Note: the PDK is modified. The flow below ran on IHP SG13G2 with a modified .lib file, in which the cells' delays, pin capacitances and power were randomly rescaled. The results are therefore not those of the original IHP SG13G2. The other PDK files (.lef, .gds, wire RC) are unchanged.

==> src/rtl/instr_fetch.sv <==
// Instruction-fetch stage with IF/ID pipeline register: single-outstanding
// imem handshake, decode redirects, and interrupt entry at instruction boundaries.
module instr_fetch #(
    parameter logic [31:0] RESET_VEC = 32'h0000_0000,
    parameter logic [31:0] INT_VEC   = 32'h0000_0010,
    parameter logic [31:0] NOP_INSTR = 32'h0000_0000
) (
    input  logic        clk,
    input  logic        rst_n,
    input  logic        stall_in,
    input  logic        branch_sel,
    input  logic [31:0] branch_pc,
    input  logic        irq,
    input  logic        returni,
    output logic        imem_req,
    output logic [31:0] imem_addr,
    input  logic [31:0] imem_rdata,
    input  logic        imem_valid,
    output logic [31:0] pc_plus_4,
    output logic [31:0] instr,
    output logic        interrupt,
    output logic        if_valid,
    output logic        int_en
);

    typedef enum logic [1:0] {
        ST_IDLE  = 2'd0,
        ST_FETCH = 2'd1,
        ST_HOLD  = 2'd2
    } state_t;

    state_t      r_state;
    logic        r_imem_req;
    logic [31:0] r_imem_addr;
    logic [31:0] r_hold_word;
    logic [31:0] r_instr;
    logic [31:0] r_pc_plus_4;
    logic        r_interrupt;
    logic        r_if_valid;
    logic        r_int_en;
    logic        r_redirect_pending;
    logic [31:0] r_redirect_pc;

    state_t      w_next_state;
    logic [31:0] w_imem_addr;
    logic [31:0] w_hold_word;
    logic [31:0] w_instr;
    logic [31:0] w_pc_plus_4;
    logic        w_interrupt;
    logic        w_if_valid;
    logic        w_int_en;
    logic        w_redirect_pending;
    logic [31:0] w_redirect_pc;
    logic        w_branch_taken;
    logic        w_irq_take;
    logic [31:0] w_addr_inc;

    assign w_branch_taken = branch_sel & ~stall_in;
    // Interrupt decisions use the enable flag as it stood before any returni this cycle.
    assign w_irq_take     = irq & r_int_en;
    assign w_addr_inc     = r_imem_addr + 32'd4;

    // Next-state, fetch-address and IF/ID update logic.
    always_comb begin
        w_next_state       = r_state;
        w_imem_addr        = r_imem_addr;
        w_hold_word        = r_hold_word;
        w_instr            = r_instr;
        w_pc_plus_4        = r_pc_plus_4;
        w_interrupt        = r_interrupt;
        w_if_valid         = r_if_valid;
        w_redirect_pending = r_redirect_pending;
        w_redirect_pc      = r_redirect_pc;
        w_int_en           = returni ? 1'b1 : r_int_en;

        if (!stall_in) begin
            w_instr     = NOP_INSTR;
            w_if_valid  = 1'b0;
            w_interrupt = 1'b0;
        end else begin
            w_instr     = r_instr;
            w_if_valid  = r_if_valid;
            w_interrupt = r_interrupt;
        end

        case (r_state)
            ST_IDLE: begin
                w_next_state = ST_FETCH;
                if (w_branch_taken) begin
                    w_imem_addr = branch_pc;
                end else begin
                    w_imem_addr = r_imem_addr;
                end
            end

            ST_FETCH: begin
                if (w_branch_taken) begin
                    if (imem_valid) begin
                        w_imem_addr        = branch_pc;
                        w_redirect_pending = 1'b0;
                    end else begin
                        // Address must stay stable until the outstanding response returns.
                        w_redirect_pending = 1'b1;
                        w_redirect_pc      = branch_pc;
                    end
                    w_next_state = ST_FETCH;
                end else if (imem_valid) begin
                    if (r_redirect_pending) begin
                        w_imem_addr        = r_redirect_pc;
                        w_redirect_pending = 1'b0;
                        w_next_state       = ST_FETCH;
                    end else if (w_irq_take) begin
                        w_instr      = NOP_INSTR;
                        w_pc_plus_4  = r_imem_addr;
                        w_interrupt  = 1'b1;
                        w_if_valid   = 1'b1;
                        w_imem_addr  = INT_VEC;
                        w_int_en     = 1'b0;
                        w_next_state = ST_FETCH;
                    end else if (stall_in) begin
                        w_hold_word  = imem_rdata;
                        w_next_state = ST_HOLD;
                    end else begin
                        w_instr      = imem_rdata;
                        w_pc_plus_4  = w_addr_inc;
                        w_interrupt  = 1'b0;
                        w_if_valid   = 1'b1;
                        w_imem_addr  = w_addr_inc;
                        w_next_state = ST_FETCH;
                    end
                end else begin
                    w_next_state = ST_FETCH;
                end
            end

            ST_HOLD: begin
                if (w_branch_taken) begin
                    w_imem_addr  = branch_pc;
                    w_next_state = ST_FETCH;
                end else if (stall_in) begin
                    w_next_state = ST_HOLD;
                end else if (w_irq_take) begin
                    w_instr      = NOP_INSTR;
                    w_pc_plus_4  = r_imem_addr;
                    w_interrupt  = 1'b1;
                    w_if_valid   = 1'b1;
                    w_imem_addr  = INT_VEC;
                    w_int_en     = 1'b0;
                    w_next_state = ST_FETCH;
                end else begin
                    w_instr      = r_hold_word;
                    w_pc_plus_4  = w_addr_inc;
                    w_interrupt  = 1'b0;
                    w_if_valid   = 1'b1;
                    w_imem_addr  = w_addr_inc;
                    w_next_state = ST_FETCH;
                end
            end

            default: begin
                w_next_state       = ST_IDLE;
                w_redirect_pending = 1'b0;
            end
        endcase
    end

    // State, fetch and IF/ID registers.
    always_ff @(posedge clk or negedge rst_n) begin
        if (!rst_n) begin
            r_state            <= ST_IDLE;
            r_imem_req         <= 1'b0;
            r_imem_addr        <= RESET_VEC;
            r_hold_word        <= NOP_INSTR;
            r_instr            <= NOP_INSTR;
            r_pc_plus_4        <= 32'd0;
            r_interrupt        <= 1'b0;
            r_if_valid         <= 1'b0;
            r_int_en           <= 1'b1;
            r_redirect_pending <= 1'b0;
            r_redirect_pc      <= 32'd0;
        end else begin
            r_state            <= w_next_state;
            r_imem_req         <= (w_next_state == ST_FETCH);
            r_imem_addr        <= w_imem_addr;
            r_hold_word        <= w_hold_word;
            r_instr            <= w_instr;
            r_pc_plus_4        <= w_pc_plus_4;
            r_interrupt        <= w_interrupt;
            r_if_valid         <= w_if_valid;
            r_int_en           <= w_int_en;
            r_redirect_pending <= w_redirect_pending;
            r_redirect_pc      <= w_redirect_pc;
        end
    end

    assign imem_req  = r_imem_req;
    assign imem_addr = r_imem_addr;
    assign pc_plus_4 = r_pc_plus_4;
    assign instr     = r_instr;
    assign interrupt = r_interrupt;
    assign if_valid  = r_if_valid;
    assign int_en    = r_int_en;

endmodule

==> config.mk <==
export PLATFORM = ihp-sg13g2
export DESIGN_NAME = instr_fetch
export DESIGN_NICKNAME = d
export VERILOG_FILES = /design/src/rtl/instr_fetch.sv
export SDC_FILE = /design/constraint.sdc
export NUM_CORES = 1
export LEC_CHECK = 0
export ABC_CLOCK_PERIOD_IN_PS = 2900
export BUFFER_PORTS_ARGS = -buffer_cell sg13g2_buf_2
export CELL_PAD_IN_SITES_DETAIL_PLACEMENT = 2
export CELL_PAD_IN_SITES_GLOBAL_PLACEMENT = 2
export CORE_MARGIN = 20
export CORE_UTILIZATION = 28
export DETAILED_ROUTE_END_ITERATION = 12
export LIB_FILES = /design/modified/sg13g2_stdcell_typ_1p20V_25C.lib
export PLACE_DENSITY = 0.63
export SLEW_MARGIN = 10
export SYNTH_ARGS = -nofsm -noshare
export SYNTH_HDL_FRONTEND = slang
export SYNTH_SLANG_ARGS = --single-unit
==> constraint.sdc <==
create_clock -name clk -period 2.9 [get_ports clk]
set_clock_uncertainty 0.15 [all_clocks]
set_input_delay 0.145 -clock clk [delete_from_list [all_inputs] [get_ports clk]]
set_output_delay 0.145 -clock clk [all_outputs]
set_load 0.02 [all_outputs]
==> ihp-sg13g2_excerpts/config.mk <==
# Some lines of ihp-sg13g2/config.mk
# The design's config.mk overrides what is set with ?=.
export DONT_USE_CELLS += \
sg13g2_lgcp_1 \
sg13g2_sighold \
sg13g2_slgcp_1 \
sg13g2_dfrbp_2
export IO_PLACER_V ?= Metal2
export IO_PLACER_H ?= Metal3
export MIN_ROUTING_LAYER    ?= Metal2
export MAX_ROUTING_LAYER    ?= Metal5
==> ihp-sg13g2_excerpts/tech.lef <==
# Some lines of ihp-sg13g2/lef/sg13g2_tech.lef
LAYER Metal2
  TYPE ROUTING ;
  DIRECTION VERTICAL ;
  PITCH 0.48 ;
  WIDTH 0.20 ;
END Metal2
LAYER Metal3
  TYPE ROUTING ;
  DIRECTION HORIZONTAL ;
  PITCH 0.42 ;
  WIDTH 0.20 ;
END Metal3
LAYER Metal4
  TYPE ROUTING ;
  DIRECTION VERTICAL ;
  PITCH 0.48 ;
  WIDTH 0.20 ;
END Metal4
LAYER Metal5
  TYPE ROUTING ;
  DIRECTION HORIZONTAL ;
  PITCH 0.42 ;
  WIDTH 0.20 ;
END Metal5
# Some lines of ihp-sg13g2/lef/sg13g2_stdcell.lef
SITE CoreSite
  CLASS CORE ;
  SIZE 0.48 BY 3.78 ;
END CoreSite
==> ihp-sg13g2_excerpts/setRC.tcl <==
# Some lines of ihp-sg13g2/setRC.tcl
# Resistance in kohm and capacitance in pF, per um of wire. Final timing uses extracted values instead.
set_layer_rc -layer Metal2 -resistance 2.53519E-03 -capacitance 1.69121E-04
set_layer_rc -layer Metal3 -resistance 1.54329E-03 -capacitance 1.82832E-04
set_layer_rc -layer Metal4 -resistance 6.31424E-04 -capacitance 1.66454E-04
set_layer_rc -layer Metal5 -resistance 6.84051E-04 -capacitance 8.57431E-05
set_wire_rc -signal -resistance 2.07259E-03 -capacitance 1.73072E-04
set_wire_rc -clock -resistance 2.48603E-03 -capacitance 1.44812E-04
==> ihp-sg13g2_excerpts/modified/cells.lib <==
/* modified .lib (not the original values) */
/* An excerpt, not the whole library; the values are the modified ones that the flow read. It holds,
   for a selection of cell families, the type with the most instances after synthesis. It also
   covers part of the worst setup path after synthesis. Some of that path's arcs have their delay
   table, with only the index points near the path's slews and loads. Where several tables fit an
   arc's edges, the slowest sets its delay; tables that set no delay on this path are left out. The
   other tables are samples, cut to their first index points. Other cells, attributes and tables are
   omitted. */
/* /design/modified/sg13g2_stdcell_typ_1p20V_25C.lib (modified) */
library (sg13g2_stdcell_typ_1p20V_25C) {
  delay_model : table_lookup;
  capacitive_load_unit (1,pf);
  leakage_power_unit : "1pW";
  time_unit : "1ns";
  voltage_unit : "1V";
  nom_voltage : 1.2;
  power_lut_template (POWER_7x7ds1) {
    variable_1 : input_transition_time;
    variable_2 : total_output_net_capacitance;
  }
  lu_table_template (TIMING_DELAY_7x7ds1) {
    variable_1 : input_net_transition;
    variable_2 : total_output_net_capacitance;
  }
  power_lut_template (passive_POWER_7x1ds1) {
    variable_1 : input_transition_time;
  }
  cell (sg13g2_a221oi_1) {
    area : 14.5152;
    pin (Y) {
      direction : "output";
      function : "!((A1*A2)+(B1*B2)+C1)";
      timing () {
        related_pin : "C1";
        timing_sense : negative_unate;
        timing_type : combinational;
        when : "(!A1 * !A2 * B1 * !B2)";
        cell_rise (TIMING_DELAY_7x7ds1) {
          index_1 ("0.0186, 0.0966");
          index_2 ("0.001, 0.0234, 0.039");
          values ( \
            "0.0565769, 0.211933, 0.317778", \
            "0.0829871, 0.241967, 0.348276" \
          );
        }
      }
    }
    pin (A1) {
      direction : "input";
      capacitance : 0.00338187;
    }
    pin (A2) {
      direction : "input";
      capacitance : 0.00342282;
    }
    pin (B1) {
      direction : "input";
      capacitance : 0.00333396;
    }
    pin (B2) {
      direction : "input";
      capacitance : 0.00344347;
    }
    pin (C1) {
      direction : "input";
      capacitance : 0.00325573;
    }
  }
  cell (sg13g2_a22oi_1) {
    area : 10.8486;
    cell_leakage_power : 112.481;
    pin (Y) {
      direction : "output";
      function : "!((A1*A2)+(B1*B2))";
      internal_power () {
        related_pin : "B2";
        rise_power (POWER_7x7ds1) {
          index_1 ("0.0186, 0.0966");
          index_2 ("0.001, 0.0234, 0.039");
          values ( \
            "0.00377474, 0.00413118, 0.00411397", \
            "0.00338846, 0.00380134, 0.00388947" \
          );
        }
      }
    }
    pin (A1) {
      direction : "input";
      capacitance : 0.00353812;
    }
    pin (A2) {
      direction : "input";
      capacitance : 0.00352909;
    }
    pin (B1) {
      direction : "input";
      capacitance : 0.00346317;
    }
    pin (B2) {
      direction : "input";
      capacitance : 0.00343754;
    }
  }
  cell (sg13g2_and2_1) {
    area : 9.072;
    cell_leakage_power : 77.0616;
    pin (X) {
      direction : "output";
      function : "(A*B)";
      timing () {
        related_pin : "A";
        timing_sense : positive_unate;
        timing_type : combinational;
        cell_rise (TIMING_DELAY_7x7ds1) {
          index_1 ("0.0186, 0.0966, 0.174");
          index_2 ("0.001, 0.0234, 0.039");
          values ( \
            "0.0411044, 0.0837508, 0.110847", \
            "0.0610621, 0.104312, 0.131361", \
            "0.0741588, 0.117921, 0.14511" \
          );
        }
      }
    }
    pin (A) {
      direction : "input";
      capacitance : 0.00320363;
    }
    pin (B) {
      direction : "input";
      capacitance : 0.00319551;
    }
  }
  cell (sg13g2_buf_2) {
    area : 9.072;
    cell_leakage_power : 85.3261;
    pin (X) {
      direction : "output";
      function : "A";
    }
    pin (A) {
      direction : "input";
      capacitance : 0.00261926;
    }
  }
  cell (sg13g2_buf_8) {
    area : 23.5872;
    pin (X) {
      direction : "output";
      function : "A";
      timing () {
        related_pin : "A";
        timing_sense : positive_unate;
        timing_type : combinational;
        cell_rise (TIMING_DELAY_7x7ds1) {
          index_1 ("0.0186, 0.0966, 0.174, 0.3294");
          index_2 ("0.001, 0.1872");
          values ( \
            "0.0486072, 0.111979", \
            "0.0815003, 0.145895", \
            "0.1029, 0.169003", \
            "0.133844, 0.20383" \
          );
        }
      }
    }
    pin (A) {
      direction : "input";
      capacitance : 0.00856578;
    }
  }
  cell (sg13g2_dfrbpq_1) {
    area : 48.9888;
    cell_leakage_power : 265.468;
    pin (Q) {
      direction : "output";
      function : "IQ";
      timing () {
        related_pin : "CLK";
        timing_sense : non_unate;
        timing_type : rising_edge;
        cell_rise (TIMING_DELAY_7x7ds1) {
          index_1 ("0.0186, 0.0966");
          index_2 ("0.0234, 0.039, 0.0648");
          values ( \
            "0.152874, 0.182762, 0.232352", \
            "0.179194, 0.209162, 0.258506" \
          );
        }
      }
    }
    pin (CLK) {
      direction : "input";
      capacitance : 0.00365598;
      internal_power () {
        rise_power (passive_POWER_7x1ds1) {
          index_1 ("0.0186, 0.0966");
          values ( \
            "0.012041, 0.0116199" \
          );
        }
      }
    }
    pin (D) {
      direction : "input";
      capacitance : 0.0018739;
    }
    pin (RESET_B) {
      direction : "input";
      capacitance : 0.00671439;
    }
    ff (IQ,IQN) {
      clear : "RESET_B'";
      clocked_on : "CLK";
      next_state : "D";
    }
  }
  cell (sg13g2_inv_1) {
    area : 5.4432;
    cell_leakage_power : 27.7214;
    pin (Y) {
      direction : "output";
      function : "!(A)";
      timing () {
        related_pin : "A";
        timing_sense : negative_unate;
        timing_type : combinational;
        cell_rise (TIMING_DELAY_7x7ds1) {
          index_1 ("0.0186, 0.0966, 0.174");
          index_2 ("0.001, 0.0234, 0.039");
          values ( \
            "0.0176856, 0.0730113, 0.110198", \
            "0.0342567, 0.109546, 0.148214", \
            "0.042535, 0.138486, 0.181664" \
          );
        }
      }
    }
    pin (A) {
      direction : "input";
      capacitance : 0.0031542;
    }
  }
  cell (sg13g2_mux2_1) {
    area : 18.144;
    cell_leakage_power : 135.486;
    pin (X) {
      direction : "output";
      function : "(!S*A0)+(S*A1)";
      timing () {
        related_pin : "S";
        timing_sense : negative_unate;
        timing_type : combinational;
        when : "(A0 * !A1)";
        cell_fall (TIMING_DELAY_7x7ds1) {
          index_1 ("0.0186, 0.0966, 0.174");
          index_2 ("0.001, 0.0234");
          values ( \
            "0.119202, 0.176028", \
            "0.147913, 0.204677", \
            "0.166209, 0.222872" \
          );
        }
      }
      internal_power () {
        related_pin : "S";
        rise_power (POWER_7x7ds1) {
          index_1 ("0.0186, 0.0966, 0.174");
          index_2 ("0.001, 0.0234");
          values ( \
            "0.0137967, 0.0143752", \
            "0.0136579, 0.014207", \
            "0.0136104, 0.014052" \
          );
        }
      }
    }
    pin (A0) {
      direction : "input";
      capacitance : 0.00264152;
    }
    pin (A1) {
      direction : "input";
      capacitance : 0.00274038;
    }
    pin (S) {
      direction : "input";
      capacitance : 0.00479779;
    }
  }
  cell (sg13g2_nand2_1) {
    area : 7.2576;
    cell_leakage_power : 60.1217;
    pin (Y) {
      direction : "output";
      function : "!(A*B)";
    }
    pin (A) {
      direction : "input";
      capacitance : 0.00279935;
    }
    pin (B) {
      direction : "input";
      capacitance : 0.00288878;
    }
  }
  cell (sg13g2_nand3_1) {
    area : 9.072;
    pin (Y) {
      direction : "output";
      function : "!(A*B*C)";
      timing () {
        related_pin : "B";
        timing_sense : negative_unate;
        timing_type : combinational;
        cell_fall (TIMING_DELAY_7x7ds1) {
          index_1 ("0.0966, 0.174, 0.3294");
          index_2 ("0.001, 0.0234");
          values ( \
            "0.0539246, 0.151684", \
            "0.0655771, 0.173135", \
            "0.0812886, 0.209798" \
          );
        }
      }
    }
    pin (A) {
      direction : "input";
      capacitance : 0.00279338;
    }
    pin (B) {
      direction : "input";
      capacitance : 0.00291921;
    }
    pin (C) {
      direction : "input";
      capacitance : 0.00288979;
    }
  }
  cell (sg13g2_nor2_1) {
    area : 7.2576;
    cell_leakage_power : 38.1448;
    pin (Y) {
      direction : "output";
      function : "!(A+B)";
      timing () {
        related_pin : "A";
        timing_sense : negative_unate;
        timing_type : combinational;
        cell_rise (TIMING_DELAY_7x7ds1) {
          index_1 ("0.0186, 0.0966, 0.174");
          index_2 ("0.001, 0.0234, 0.039");
          values ( \
            "0.0343973, 0.141792, 0.215411", \
            "0.0538007, 0.167313, 0.241179", \
            "0.0643438, 0.189581, 0.264389" \
          );
        }
      }
    }
    pin (A) {
      direction : "input";
      capacitance : 0.00294946;
    }
    pin (B) {
      direction : "input";
      capacitance : 0.00283149;
    }
  }
  cell (sg13g2_o21ai_1) {
    area : 9.072;
    cell_leakage_power : 49.3896;
    pin (Y) {
      direction : "output";
      function : "!((A1+A2)*B1)";
      timing () {
        related_pin : "A1";
        timing_sense : negative_unate;
        timing_type : combinational;
        cell_rise (TIMING_DELAY_7x7ds1) {
          index_1 ("0.0186, 0.0966");
          index_2 ("0.001, 0.0234, 0.039");
          values ( \
            "0.0741941, 0.248226, 0.367392", \
            "0.105837, 0.284196, 0.403676" \
          );
        }
      }
    }
    pin (A1) {
      direction : "input";
      capacitance : 0.00320297;
    }
    pin (A2) {
      direction : "input";
      capacitance : 0.00317357;
    }
    pin (B1) {
      direction : "input";
      capacitance : 0.00304915;
    }
  }
  cell (sg13g2_or2_1) {
    area : 9.072;
    cell_leakage_power : 45.958;
    pin (X) {
      direction : "output";
      function : "(A+B)";
      timing () {
        related_pin : "A";
        timing_sense : positive_unate;
        timing_type : combinational;
        cell_rise (TIMING_DELAY_7x7ds1) {
          index_1 ("0.0186, 0.0966, 0.174");
          index_2 ("0.001, 0.0234");
          values ( \
            "0.0518574, 0.112554", \
            "0.086048, 0.147226", \
            "0.108097, 0.170075" \
          );
        }
      }
    }
    pin (A) {
      direction : "input";
      capacitance : 0.00281437;
    }
    pin (B) {
      direction : "input";
      capacitance : 0.00261872;
    }
  }
  cell (sg13g2_xor2_1) {
    area : 14.5152;
    cell_leakage_power : 86.864;
    pin (X) {
      direction : "output";
      function : "(A^B)";
      timing () {
        related_pin : "B";
        timing_sense : positive_unate;
        timing_type : combinational;
        when : "!A";
        cell_rise (TIMING_DELAY_7x7ds1) {
          index_1 ("0.0186, 0.0966");
          index_2 ("0.001, 0.0234");
          values ( \
            "0.0606356, 0.164711", \
            "0.0860026, 0.191837" \
          );
        }
      }
    }
    pin (A) {
      direction : "input";
      capacitance : 0.00775611;
    }
    pin (B) {
      direction : "input";
      capacitance : 0.00693307;
    }
  }
}
Results with the modified .lib:
# Yosys cells after proc, flatten, opt, wreduce, memory -nomap -nowiden
# Cells that the tools add are included.
# classes
muxes	66
eq_ne	13
bitwise	8
reduce_logical	9
addsub	1
# op_table
operator	n
32-bit 2-to-1 mux	26
32-bit case mux with 2 select lines	2
32-bit case mux with 3 select lines	1
32-bit by 3-bit adder with 32-bit output (second input constant)	1
1-bit 2-to-1 mux	26
2-bit 2-to-1 mux	6
2-bit inequality test (second input constant)	6
3-bit inequality test (second input constant)	3
1-bit case mux with 2 select lines	4
7-bit AND reduction	1
1-bit NOT	6
2-bit case mux with 3 select lines	1
6-bit AND reduction	1
5-bit inequality test (second input constant)	1
5-bit AND reduction	1
2-bit by 1-bit == test with 1-bit output (second input constant)	2
3-bit AND reduction	1
3-bit nonzero test	1
1-bit AND	2
2-bit == test (second input constant)	1
2-bit logical NOT	1
2-bit AND reduction	1
2-bit nonzero test	1
2-bit OR reduction	1
# totals
in_bits	71
out_inout_bits	100
regBits	167

# Longest topological paths before layout
# logic_depth
depth_word	7
mapped_depth	10
depth_no_buf	5

# Worst setup path before layout
# No wires, ideal clock.
# synth_path
path_type	reg2reg
startpoint	register r_state[0]
endpoint	register r_pc_plus_4[1] (netlist: pc_plus_4[1])
t_required_ns	2.667
setup_slack_ns	1.733
path_stages_with_launch	8
t_arrival_ns	0.933
setup_time_ns	0.083
path_buffers	3
period_less_slack_ns	1.167
cell_sequence	dfrbpq_1 > buf_8 > xor2_1 > nand3_1 > a221oi_1 > buf_8 > buf_8 > mux2_1
# synth_via
elab_chain_len	3
# synth_rtl
item	line	rtl
from (decl)	32	state_t r_state;
from (signal assigned)	182	r_state <= w_next_state;
2-bit by 1-bit == test with 1-bit output or 2-bit == test (tied branches)	86	case (r_state)
3-bit inequality test (no source line), or another cell as far along	n/a	
7-bit AND reduction (no source line)	n/a	
to (signal assigned)	187	r_pc_plus_4 <= w_pc_plus_4;
to (decl)	37	logic [31:0] r_pc_plus_4;
# Parallel ways exist; a longest one is shown, timed or not.
# A chain may end at the register's enable or synchronous reset.

# Worst setup path in the final report
# layout_path
startpoint	register r_state[0]
endpoint	register r_pc_plus_4[8] (netlist: pc_plus_4[8])
# The elaborated chain is that of the path after synthesis.

# The excerpt's cells in the synthesized netlist
# synth_cells_by_type
cell_type	n	total_area_um2
dfrbpq_1	166	8132.1
a22oi_1	89	965.5
o21ai_1	78	707.6
mux2_1	66	1197.5
buf_2	44	399.2
nor2_1	44	319.3
or2_1	43	390.1
nand2_1	38	275.8
nand3_1	35	317.5
xor2_1	27	391.9
a221oi_1	26	377.4
and2_1	24	217.7
buf_8	18	424.6
inv_1	14	76.2
other types (18)	233	2514.8
total	945	16707.3

# Slew, load and delay along the worst setup path after synthesis
# No wires, ideal clock.
# synth_launch
path_type	reg2reg
launch_clock_arrival_ns	0.0000
# synth_path_arcs
cell_type	arc	edge_in_out	input_transition_ns	output_load_pF	arc_delay_ns
dfrbpq_1	CLK -> Q	rise -> rise	0.0000	0.0369	0.1724
buf_8	A -> X	rise -> rise	0.1084	0.0338	0.0962
xor2_1	B -> X	rise -> rise	0.0297	0.0186	0.1464
nand3_1	B -> Y	rise -> fall	0.1460	0.0053	0.0814
a221oi_1	C1 -> Y	fall -> rise	0.0560	0.0087	0.1233
buf_8	A -> X	rise -> rise	0.1648	0.0571	0.1202
buf_8	A -> X	rise -> rise	0.0411	0.0329	0.0690
mux2_1	S -> X	rise -> fall	0.0267	0.0019	0.1244
# synth_capture
t_arrival_ns	0.9332
t_required_ns	2.6667
setup_slack_ns	1.7335

Results with the modified .lib:
==> run_results.csv <==
group,metric,value,unit
status,status,"complete, but fails checks",
status,failed_checks,"max-fanout violations",
worst_setup_path,cp_cell_sequence,"buf_1 > nand2b_1 > o21ai_1 > a221oi_1 > buf_1 > buf_1 > nor2_1 > a21oi_1",
worst_setup_path,worstPathArrival,1.88,ns
synthesis,synth_area_leaders,"dfrbpq_1, mux2_1, a22oi_1",
cts,cts_root_buffer,"buf_8",
synthesis,netlist_instances,945,
worst_setup_path,worstPathRequired,2.98,ns
cts,clk_pin_slew,0.03,ns
sta,drv_fanout,1,
cts,cts_buffers,49,
sta,finalHoldViolCount,0,
worst_setup_path,critical_path.most_common_cell,"buf_1",
global_route,grtUsagemetal3,12.9,%
worst_setup_path,path_max_fanout,8,
detailed_routing,routedWlPerCell,36.8,um
global_route,overflow,0,
layout,syn_to_final_growth,23.3,%
detailed_routing,drt_iter0_markers,333,
cts,ctsHoldBuffers,68,
cts,cts_tree,"done",
sta,rsz0062_at_grt,"false",
floorplanning,core_area,58100,um^2
sta,max_freq,0.557,GHz
floorplanning,fp.dieArea,80800,um^2
detailed_routing,drt-total-wl,46.5,mm
global_route,grt_first_pass_wirelength,70.4,mm
worst_setup_path,critPathLaunchType,"register",
global_route,grt_use_metal4,0.0426,%
synthesis,synth.distinct_cells,32,
global_route,grt_max_degree,17,
layout,drive_gt1_share,18.5,%
synthesis,yosysWarnings,1,
synthesis,synth_ff_type,"dfrbpq_1",
cts,cts_max_path_buffers,3,
sta,period_share,61.9,%
global_route,grt_usage,7.55,%
cts,cts-resized-gates,0,
cts,clk_latency,0.32,ns
floorplanning,pin_count,171,
worst_hold_path,hold_path_end,"r_hold_word[20]",
layout,fin_nets,1331,
floorplanning,rows,63,
placed_design,place_area,17900,um^2
power_and_ir_drop,irDropWorstVdd,6090,uV
power_and_ir_drop,p_leak,1770,nW
worst_setup_path,max_stage_delay,0.47,ns
synthesis,synth-seq-cells,166,
synthesis,synth_top_area_share,48.7,%
sta,worst_pin_slew,0.561,ns
floorplanning,die_w,284,um
worst_setup_path,worst-setup-path-type,"reg2reg",
detailed_routing,num_vias,8144,
global_route,grt_pass1_vias,9241,
worst_setup_path,r2r_slack,1.10,ns
global_route,globalRoutemetal2Util,17.7,%
synthesis,synth_area,16700,um^2
worst_setup_path,worstRegToRegCells,8,
floorplanning,initial_core_util,28.8,%
sta,max_slew_margin,77.6,%
floorplanning,taps,0,
placed_design,place.gp.congestion,0.537,
worst_setup_path,rr_startpoint,"r_state[0]",
worst_setup_path,crit_path_end_kind,"register",
placed_design,port_buffers,170,
synthesis,synth.net_count,1016,
power_and_ir_drop,power.density,507,nW/um^2
power_and_ir_drop,finalPower,10.5,mW
layout,design_area,20600,um^2
cts,post-cts-setup-buffers,0,
global_route,grt_most_used_layer,"Metal2",
worst_hold_path,min_path_cells,3,
sta,fin_crit,1.80,ns
global_route,antenna_found_initial,0,
sta,setup_violations,0,
cts,cts-htree-levels,5,
worst_hold_path,holdCritStartpoint,"stall_in",
worst_setup_path,worstReg2RegEnd,"pc_plus_4[8]",
flow_run,max_cap_violations,0,
detailed_routing,remaining_drc_errors,0,
layout,n_antenna_cell,0,
sta,slew_viol_final,0,
detailed_routing,ant_nets,0,
synthesis,synth_largest_area_cell,"dfrbpq_1",
detailed_routing,dr.pass1.iters,4,
synthesis,yosysSeqAreaShare,48.7,%
worst_setup_path,worst_path_max_delay_cell,"a221oi_1",
placed_design,dp_hpwl,36.3,mm
cts,cts_sinks,166,
worst_hold_path,holdCritPathClass,"in2reg",
floorplanning,fp.dieH,284,um
sta,setup_tns,0,ns
synthesis,syn_avg_cell_area,17.7,um^2
detailed_routing,detail_route.vias_per_cell,6.44,
[registers in the layout (all words and copies together) (netlist names)]
name / cells
if_valid: 1
imem_addr: 32
instr: 32
int_en: 1
interrupt: 1
pc_plus_4: 32
r_hold_word: 32
r_redirect_pc: 32
r_redirect_pending: 1
r_state: 2
[logic make-up after synthesis]
logic type             count (synthesis)  synth area share (%)
AO/OA/AOI/OAI                        260                  16.1
XOR/XNOR                              33                  2.87
buffers and inverters                124                  8.44
flip-flops                           166                  48.7
multiplexers                          66                  7.17
AND/OR/NAND/NOR                      296                  16.7
[routing by layer]
layer,share of wire (%),wire length [um],up-vias
Metal1,-,-,4178
Metal3,48,22400,75
Metal4,1.3,583,2
Metal2,51,23500,3889
Metal5,0.021,10,-
[final cells by class]
class                           instances  area (um^2)
Sequential cell                       166         8130
Inverter                               14         76.2
Timing Repair Buffer                  374         3640
Fill cell                            3903        37500
Multi-Input combinational cell        655         7170
Clock buffer                           55         1590
[critical path, delay by kind of cell (launching register included)]
family | cells | cell delay (ns)
AOI/OAI and AO/OA | 3 | 0.62
buffers and inverters | 3 | 0.55
and+or+nand+nor | 2 | 0.21
DFF | 1 | 0.17
[power by group]
group	total [mW]	internal (mW)	switching, mW
logic	2.55	1.25	1.30
clock network	2.78	1.88	0.895
registers	5.13	4.63	0.496
[cell usage after synthesis, types with 17 or more instances]
cell,number
dfrbpq_1,166
or2_1,43
o21ai_1,78
mux2_1,66
buf_8,18
a21oi_1,58
xor2_1,27
nand3_1,35
a22oi_1,89
nand2_1,38
nand2b_1,29
nor2_1,44
a221oi_1,26
nand4_1,33
buf_2,44
and2_1,24
buf_4,17
buf_1,30
[per-stage QoR]
| stage | instances | setup slack (ns) | hold WS, ns | util, % |
|---|---|---|---|---|
| after floorplan | 945 | 1.73 | 0.0548 | - |
| after global placement | 1141 | 1.13 | 0.0662 | 30.8 |
| after detailed placement | 1141 | 1.06 | 0.0673 | 30.8 |
| after CTS | 1264 | 1.08 | 0.0290 | 35.5 |
| after global routing | 1264 | 0.899 | 0.0400 | 35.5 |
| final | 1264 | 1.10 | 0.0396 | 35.5 |
[cells in the final DEF, fill, tap and decap left out, types with 5 or more instances in the layout]
cell / synthesis / routed
buf_2: 44 / 170
dfrbpq_1: 166 / 166
buf_1: 30 / 136
a22oi_1: 89 / 89
o21ai_1: 78 / 78
dlygate4sd3_1: 0 / 68
mux2_1: 66 / 66
a21oi_1: 58 / 58
nor2_1: 44 / 44
or2_1: 43 / 43
nand2_1: 38 / 38
nand3_1: 35 / 35
nand4_1: 33 / 33
buf_8: 18 / 33
nand2b_1: 29 / 29
xor2_1: 27 / 27
a221oi_1: 26 / 26
and2_1: 24 / 24
buf_16: 1 / 16
inv_1: 14 / 14
nand3b_1: 12 / 12
a21o_1: 9 / 9
or4_1: 8 / 8
nor3_1: 7 / 7
nor2b_1: 6 / 6
xnor2_1: 6 / 6
buf_4: 17 / 6
nor4_2: 5 / 5
[how the worst max path moves through the flow]
stage / endpoint / from / cells after the start
CTS: pc_plus_4[8] / r_state[0] / 8
finish: pc_plus_4[8] / r_state[0] / 8
global placement: instr[31] / irq / 8
floorplan: pc_plus_4[1] / r_state[0] / 7
global route: pc_plus_4[23] / r_state[0] / 8
detailed placement: pc_plus_4[8] / r_state[0] / 8
Power figures use the tool's default switching activity.
